**config.mk**
```make
export PLATFORM = ihp-sg13g2
export DESIGN_NAME = spi_target
export DESIGN_NICKNAME = d
export VERILOG_FILES = /design/src/rtl/spi_pkg.sv /design/src/rtl/spi_in_sync.sv /design/src/rtl/spi_target.sv
export SDC_FILE = /design/constraint.sdc
export NUM_CORES = 1
export LEC_CHECK = 0
export ABC_AREA = 0
export BUFFER_PORTS_ARGS = -buffer_cell sg13g2_buf_2
export CORE_ASPECT_RATIO = 1.25
export CORE_MARGIN = 20
export CORE_UTILIZATION = 50
export DETAILED_ROUTE_END_ITERATION = 8
export HOLD_SLACK_MARGIN = 0.1
export PLACE_DENSITY = 0.77
export RECOVER_POWER = 50
export SLEW_MARGIN = 20
export SYNTH_ARGS = -nofsm -noshare
export SYNTH_HDL_FRONTEND = slang
export SYNTH_SLANG_ARGS = --single-unit
```
**constraint.sdc**
```tcl
create_clock -name clk -period 1.3 [get_ports clk]
set_input_delay 0.195 -clock clk [delete_from_list [all_inputs] [get_ports clk]]
set_output_delay 0.195 -clock clk [all_outputs]
set_load 0.02 [all_outputs]
```
**src/rtl/spi_pkg.sv**
```systemverilog
// Shared constants for the SPI target: synchronizer depth, FSM encoding and idle fill.
package spi_pkg;

    localparam int unsigned SYNC_DEPTH = 2;

    localparam logic [1:0] ST_WAIT_IDLE = 2'd0;
    localparam logic [1:0] ST_IDLE      = 2'd1;
    localparam logic [1:0] ST_ACTIVE    = 2'd2;

    // Bit replicated across the frame width to form the default idle word.
    localparam logic IDLE_FILL = 1'b1;

endpackage

```
**src/rtl/spi_in_sync.sv**
```systemverilog
// Two-flop synchronizer with optional registered rise/fall strobes.
module spi_in_sync
    import spi_pkg::*;
#(
    parameter bit EDGES = 1'b1
) (
    input  logic clk,
    input  logic rst,
    input  logic d_i,
    output logic q_o,
    output logic rise_o,
    output logic fall_o
);

    logic [SYNC_DEPTH-1:0] sync_q;

    always_ff @(posedge clk or posedge rst) begin
        if (rst) begin
            sync_q <= '0;
        end else begin
            sync_q <= {sync_q[SYNC_DEPTH-2:0], d_i};
        end
    end

    assign q_o = sync_q[SYNC_DEPTH-1];

    generate
        if (EDGES) begin : g_edges
            logic prev_q;
            logic rise_q;
            logic fall_q;

            always_ff @(posedge clk or posedge rst) begin
                if (rst) begin
                    prev_q <= 1'b0;
                    rise_q <= 1'b0;
                    fall_q <= 1'b0;
                end else begin
                    prev_q <= q_o;
                    rise_q <= q_o & ~prev_q;
                    fall_q <= ~q_o & prev_q;
                end
            end

            assign rise_o = rise_q;
            assign fall_o = fall_q;
        end else begin : g_no_edges
            assign rise_o = 1'b0;
            assign fall_o = 1'b0;
        end
    endgenerate

endmodule

```
**src/rtl/spi_target.sv**
```systemverilog
// SPI target endpoint (mode 0): oversampled bus, one-entry TX holding buffer, RX register.
module spi_target
    import spi_pkg::*;
#(
    parameter int unsigned         DWIDTH    = 8,
    parameter logic [DWIDTH-1:0]   IDLE_WORD = {DWIDTH{IDLE_FILL}}
) (
    input  logic              clk,
    input  logic              rst,
    input  logic              sclk,
    input  logic              ss_n,
    input  logic              mosi,
    output logic              miso,
    output logic              miso_oe,
    input  logic [DWIDTH-1:0] tx_data,
    input  logic              tx_valid,
    output logic              tx_ready,
    output logic [DWIDTH-1:0] rx_data,
    output logic              rx_valid,
    input  logic              rx_ready,
    output logic              rx_overrun,
    output logic              frame_abort,
    input  logic              clr,
    output logic              busy
);

    localparam int unsigned    CW   = $clog2(DWIDTH);
    localparam logic [CW-1:0]  LAST = CW'(DWIDTH - 1);

    logic sclk_unused_lvl, sclk_rise, sclk_fall;
    logic ss_lvl, ss_rise, ss_fall;
    logic mosi_s, mosi_unused_rise, mosi_unused_fall;

    spi_in_sync #(.EDGES(1'b1)) u_sclk_sync (
        .clk(clk), .rst(rst), .d_i(sclk),
        .q_o(sclk_unused_lvl), .rise_o(sclk_rise), .fall_o(sclk_fall)
    );

    spi_in_sync #(.EDGES(1'b1)) u_ss_sync (
        .clk(clk), .rst(rst), .d_i(ss_n),
        .q_o(ss_lvl), .rise_o(ss_rise), .fall_o(ss_fall)
    );

    spi_in_sync #(.EDGES(1'b0)) u_mosi_sync (
        .clk(clk), .rst(rst), .d_i(mosi),
        .q_o(mosi_s), .rise_o(mosi_unused_rise), .fall_o(mosi_unused_fall)
    );

    logic [1:0]        state_q, state_d;
    logic [CW-1:0]     cnt_q, cnt_d;
    logic [DWIDTH-2:0] rx_sh_q, rx_sh_d;
    logic [DWIDTH-1:0] tx_sh_q, tx_sh_d;
    logic [DWIDTH-1:0] buf_q, buf_d;
    logic              buf_full_q, buf_full_d;
    logic [DWIDTH-1:0] rx_data_q, rx_data_d;
    logic              rx_valid_q, rx_valid_d;
    logic              overrun_q, overrun_d;
    logic              abort_q, abort_d;

    logic reload, word_done, accept, take;

    assign accept = tx_valid & ~buf_full_q;
    assign take   = rx_valid_q & rx_ready;

    always_comb begin
        state_d    = state_q;
        cnt_d      = cnt_q;
        rx_sh_d    = rx_sh_q;
        tx_sh_d    = tx_sh_q;
        buf_d      = buf_q;
        rx_data_d  = rx_data_q;
        rx_valid_d = rx_valid_q;
        overrun_d  = overrun_q;
        abort_d    = 1'b0;
        reload     = 1'b0;
        word_done  = 1'b0;

        case (state_q)
            ST_WAIT_IDLE: begin
                if (ss_lvl) state_d = ST_IDLE;
            end
            ST_IDLE: begin
                if (ss_fall) begin
                    state_d = ST_ACTIVE;
                    cnt_d   = '0;
                    reload  = 1'b1;
                end
            end
            ST_ACTIVE: begin
                if (ss_rise) begin
                    state_d = ST_IDLE;
                    cnt_d   = '0;
                    abort_d = (cnt_q != '0);
                end else begin
                    if (sclk_rise) begin
                        rx_sh_d = {rx_sh_q[DWIDTH-3:0], mosi_s};
                        if (cnt_q == LAST) begin
                            word_done = 1'b1;
                            cnt_d     = '0;
                        end else begin
                            cnt_d = cnt_q + 1'b1;
                        end
                    end
                    // A falling edge seen with the counter at zero closes a word.
                    if (sclk_fall) begin
                        if (cnt_q == '0) reload = 1'b1;
                        else tx_sh_d = {tx_sh_q[DWIDTH-2:0], 1'b0};
                    end
                end
            end
            default: state_d = ST_WAIT_IDLE;
        endcase

        if (reload) tx_sh_d = buf_full_q ? buf_q : IDLE_WORD;
        buf_full_d = (buf_full_q & ~reload) | accept;
        if (accept) buf_d = tx_data;

        if (clr) overrun_d = 1'b0;
        if (word_done) begin
            rx_data_d  = {rx_sh_q, mosi_s};
            rx_valid_d = 1'b1;
            if (rx_valid_q & ~rx_ready) overrun_d = 1'b1;
        end else if (take) begin
            rx_valid_d = 1'b0;
        end
    end

    always_ff @(posedge clk or posedge rst) begin
        if (rst) begin
            state_q    <= ST_WAIT_IDLE;
            cnt_q      <= '0;
            rx_sh_q    <= '0;
            tx_sh_q    <= '0;
            buf_q      <= '0;
            buf_full_q <= 1'b0;
            rx_data_q  <= '0;
            rx_valid_q <= 1'b0;
            overrun_q  <= 1'b0;
            abort_q    <= 1'b0;
        end else begin
            state_q    <= state_d;
            cnt_q      <= cnt_d;
            rx_sh_q    <= rx_sh_d;
            tx_sh_q    <= tx_sh_d;
            buf_q      <= buf_d;
            buf_full_q <= buf_full_d;
            rx_data_q  <= rx_data_d;
            rx_valid_q <= rx_valid_d;
            overrun_q  <= overrun_d;
            abort_q    <= abort_d;
        end
    end

    assign miso        = tx_sh_q[DWIDTH-1];
    assign busy        = (state_q == ST_ACTIVE);
    assign miso_oe     = busy;
    assign tx_ready    = ~buf_full_q;
    assign rx_data     = rx_data_q;
    assign rx_valid    = rx_valid_q;
    assign rx_overrun  = overrun_q;
    assign frame_abort = abort_q;

endmodule

```
# Word-level counts from Yosys, hierarchy flattened

Index checks and enable logic that the tools add are counted.

Multiplexer cells: 31
Add/sub/neg operators: 1
Bitwise operators: 17
Multiply operators: 0
Div/mod/pow operators: 0
Magnitude comparators: 0
Reduce and logical (&&, ||, !) cells: 11
Equality and inequality tests: 9
Shift operators: 0

Operators by type and width:

| cell                | count |
|---|---|
| $mux 8              | 6 |
| $mux 1              | 15 |
| $mux 3              | 4 |
| $reduce_and 3->1    | 3 |
| $and 1x1->1         | 8 |
| $not 1->1           | 8 |
| $reduce_bool 2->1   | 4 |
| $mux 2              | 3 |
| $ne 2x1->1 const B  | 3 |
| $pmux 2 s3          | 1 |
| $pmux 3 s2          | 1 |
| $ne 2x2->1 const B  | 2 |
| $reduce_and 4->1    | 1 |
| $add 3x1->3 const B | 1 |
| $eq 3x3->1 const B  | 1 |
| $logic_not 3->1     | 1 |
| $ne 3x1->1 const B  | 1 |
| $reduce_bool 3->1   | 1 |
| $eq 2x1->1 const B  | 1 |
| $eq 2x2->1 const B  | 1 |
| $logic_not 2->1     | 1 |
| $pmux 1 s2          | 1 |
| $or 1x1->1          | 1 |

Memories kept: 0
Latch bits: 0
Bits of input ports: 16
Logic and storage cells: 88
Bits in writable memories: 0
Output and inout port bits: 15
Flip-flop bits (word level): 52
ROM bits: 0

# Longest topological paths before layout

Word-level depth: 8
Depth in mapped cells: 5
Gate-level depth less buffers: 5

# Modules after synthesis

From an unflattened synthesis, not the netlist that was laid out.

Cell total of the unflattened synthesis: 158
Area total of the unflattened synthesis: 3841.0 um^2

Modules (own cells, without submodules):

| module                        | instances | seq. area each (um^2) | cells each | area each (um^2) |
|---|---|---|---|---|
| spi_target                    | 1         | 1959.6                | 136        | 3176.9 |
| spi_in_sync (u_sclk_sync ...) | 2         | 244.9                 | 8          | 268.5 |
| spi_in_sync (u_mosi_sync)     | 1         | 98.0                  | 6          | 127.0 |

# Worst setup path after synthesis

OpenSTA, ideal clock, no wires.

Path type: register -> register
Start: register cnt_q[0]
End: register tx_sh_q[7]
Setup time: 0.122 ns
Data required time: 1.178 ns
Clock period less this slack: 0.944 ns
Slack: 0.356 ns
Buffers on the path: 1
Cell stages (with the launch flop): 6
Arrival time: 0.822 ns
Cells stage by stage: dfrbpq_1 or3_1 o21ai_1 buf_2 mux2_1 mux2_1

Longest elaborated chain between the ends: 7
Elaborated cells between the ends (all ways): 11
Those cells by class: 2 x eq/ne; 5 x mux; 4 x reduce/logical

Ends and longest elaborated chain:

| item                                                      | RTL line          | source |
|---|---|---|
| from (decl)                                               | spi_target.sv:50  | `logic [CW-1:0] cnt_q, cnt_d;` |
| from (signal assigned)                                    | spi_target.sv:142 | `cnt_q <= cnt_d;` |
| $logic_not 3->1 *                                         | spi_target.sv:106 | `if (cnt_q == '0) reload = 1'b1;` |
| $mux 1                                                    | spi_target.sv:106 |  |
| $mux 1                                                    | spi_target.sv:105 | `if (sclk_fall) begin` |
| $mux 1                                                    | spi_target.sv:90  | `if (ss_rise) begin` |
| $pmux 1 s2                                                | spi_target.sv:78  | `case (state_q)` |
| $ne 2x2->1 (no line) or $reduce_bool 2->1 (tied branches) | --                |  |
| $reduce_and 4->1 (no line)                                | --                |  |
| to (signal assigned)                                      | spi_target.sv:144 | `tx_sh_q <= tx_sh_d;` |
| to (decl)                                                 | spi_target.sv:52  | `logic [DWIDTH-1:0] tx_sh_q, tx_sh_d;` |

Every way passes the cells marked *; elsewhere a longest branch is shown, timed or not.
A chain may end at the register's enable or synchronous reset.

# Worst setup path in the final report

Same ends and word-level chain as after synthesis.

==> flow_summary.toml <==
[outcome]
run_status = "finished clean"

[timing]
slew_headroom_pct = 91.0
rsz0062_at_grt = "false"
skew_ns = 0.00480
tightest_slew_ns = 0.226
fin_crit_ns = 1.12
max_freq_ghz = 0.894
setup_violations = 0
slew_violations = 0
tns_ns = 0
period_share_pct = 86.1
fanout_violations = 0
timing.final.ws_setup_ns = 0.181
final_hold_viol_count = 0

[yosys]
ys_ff_latch = 52
yosysWarnings = 1
netlist.area_leader.share_pct = 67.2
yosysTopAreaCell = "dfrbpq_1"
yosysMostFrequentCell = "dfrbpq_1"
ys_top_cells_by_area = "dfrbpq_1, mux2_1, nor2b_1"
ys_types = 26
synth_ff_type = "dfrbpq_1"
syn-num-nets = 165
ys_seq_area_share_pct = 67.2
yosys-top-cells-count = "dfrbpq_1, mux2_1, nor2b_1, nand2b_1"
syn-cell-area_mm2 = 0.00379
postSynthAreaPerCell_um2 = 25.5
synthCells = 149

[route]
firstDrtPassIters = 4
routed_wl_mm = 4.95
wl_metal3_mm = 2.21
wl_metal4_um = 103
via_count = 1192
wl_per_cell_um = 24.4
vias_per_cell = 5.87
postRouteAntennaNets = 0
drc = 0
drt_iter0_drc = 86
wl_metal2_mm = 2.63

[setup_path]
reg2reg_to = "tx_sh_q[7]"
cp_common_cell = "mux2_1"
crit_path_end_kind = "flip-flop"
r2r_slack_ns = 0.18
crit_chain = "or3_1 -> o21ai_1 -> buf_1 -> mux2_1 -> mux2_1"
rr_worst_depth = 5
required_ns = 1.41
critPathMaxFanout = 8
cp_num_buf_inv = 1
cp_top_family = "multiplexers"
crit_arrival_ns = 1.23
start_kind = "flip-flop"
worstReg2RegStart = "cnt_q[0]"
path_class = "reg -> reg"
max_stage_delay_ns = 0.23
critPathSlowestCell = "dfrbpq_1"

[global_routing]
grt_usage_pct = 4.56
grtUsagemetal2_pct = 11.3
grt-busiest-layer = "Metal2"
grt_max_degree = 9
grt_pass1_wl_mm = 8.10
antenna_found_initial = 0
grt_use_metal4_pct = 0.0577
grt-ovfl-total = 0
grt_pass1_vias = 1314
grtUsagemetal3_pct = 7.31

[die]
num_rows = 25
fp.dieH_um = 137
dieArea_mm2 = 0.0162
ios = 31
die_w_um = 118
coreArea_mm2 = 0.00730
n_tap_cell = 0
start_util_pct = 51.9

[cts]
tritoncts = "built"
clk_pin_slew_ns = 0.05
ctsResizeCount = 0
cts-root-buf = "buf_4"
cts_made_buffers = 9
cts.sinks = 52
clkLatencyLatePin_ns = 0.23
htreeDepth = 3
clockBufferDepth = 2

[layout]
area_growth_pct = 13.2
fin_nets = 217
fin_util_pct = 58.8
multi_input_area_mm2 = 0.00114
diodes = 0
regArea_mm2 = 0.00255
drive_gt1_share_pct = 22.7
finalInstanceArea_mm2 = 0.00429
finalNonFillerCells = 203
n_fill_cell = 365

[job]
cap_violations = 0

[worst_hold_path]
min_path_type = "in -> reg"
hold_path_depth = 2
hold_end = "buf_q[2]"
hold_start = "tx_data[2]"

[power_and_ir_drop]
power.static_leakage_nw = 216
vdd_drop_max_v = 0.00619
powerDensity_mw_per_mm2 = 940

[placement]
portBuffers = 30
dp.cells = 187
hpwlAfterDp_mm = 3.81
pre_cts_ws_ns = 0.198
place_area_mm2 = 0.00411
gp_congestion = 0.517
==> registers in the layout, indices dropped and copies added (netlist names) <==
register	flops
buf_full_q	1
buf_q	8
cnt_q	3
frame_abort	1
rx_data	8
rx_overrun	1
rx_sh_q	7
rx_valid	1
state_q	2
tx_sh_q	8
u_mosi_sync.sync_q	2
u_sclk_sync.fall_o	1
u_sclk_sync.g_edges.prev_q	1
u_sclk_sync.rise_o	1
u_sclk_sync.sync_q	2
u_ss_sync.fall_o	1
u_ss_sync.g_edges.prev_q	1
u_ss_sync.rise_o	1
u_ss_sync.sync_q	2
==> power breakdown <==
part	switching (mW)	internal, mW	total [mW]
combinational	0.260	0.435	0.695
clock	0.326	0.264	0.590
sequential	0.134	2.61	2.75
==> worst max path at each step <==
stage / startpoint / to / slack [ns] / cells after the start
2_1_floorplan: cnt_q[0] / tx_sh_q[7] / 0.36 / 5
3_3_place_gp: cnt_q[0] / tx_sh_q[7] / 0.24 / 5
3_5_place_dp: cnt_q[0] / tx_sh_q[2] / 0.20 / 5
4_1_cts: cnt_q[0] / tx_sh_q[7] / 0.18 / 5
5_1_grt: u_sclk_sync.rise_o / rx_data[2] / 0.09 / 5
6_report: cnt_q[0] / tx_sh_q[7] / 0.18 / 5
==> area by class of cell <==
| type | count | area share [%] |
|---|---|---|
| Sequential cell | 52 | 59.4 |
| Inverter | 6 | 0.761 |
| Clock buffer | 9 | 3.04 |
| Clock inverter | 4 | 0.507 |
| Multi-Input combinational cell | 86 | 26.6 |
| Timing Repair Buffer | 46 | 9.73 |
==> routing by layer <==
layer	share of wire, %	up-vias
Metal5	0	-
Metal1	-	665
Metal2	53	504
Metal4	2.1	0
Metal3	45	23
==> through the flow <==
| stage | power, mW | hold WS (ns) |
|---|---|---|
| 2_1_floorplan | 3.32 | 0.184 |
| 3_3_place_gp | 3.44 | 0.184 |
| 3_5_place_dp | 3.48 | 0.184 |
| 4_1_cts | 4.07 | 0.140 |
| 5_1_grt | 4.19 | 0.125 |
| 6_report | 4.03 | 0.152 |
==> cells by family after synthesis <==
group | count (synthesis) | share of synthesized area (%)
flops | 52 | 67.2
mux | 37 | 17.7
simple gates | 34 | 8.33
compound gates | 15 | 4.07
buf+inv | 11 | 2.73
==> cells in the final DEF, fill, tap and decap left out, drive strengths merged <==
cell type and count:
a221oi 1, nand4 1, a22oi 2, mux2 37, nor2 4, a21oi 4
nor2b 8, or2 3, o21ai 6, inv 10, nand2b 8, nand2 5
and2 2, or3 1, nor3 1, nand3 1, buf 52, a21o 2
dlygate4sd3 3, dfrbpq 52
==> repair_timing <==
item,CTS,global route
hold endpoints to repair,3,0
hold buffers,3,0
setup buffers,0,0
Power figures use the tool's default switching activity.
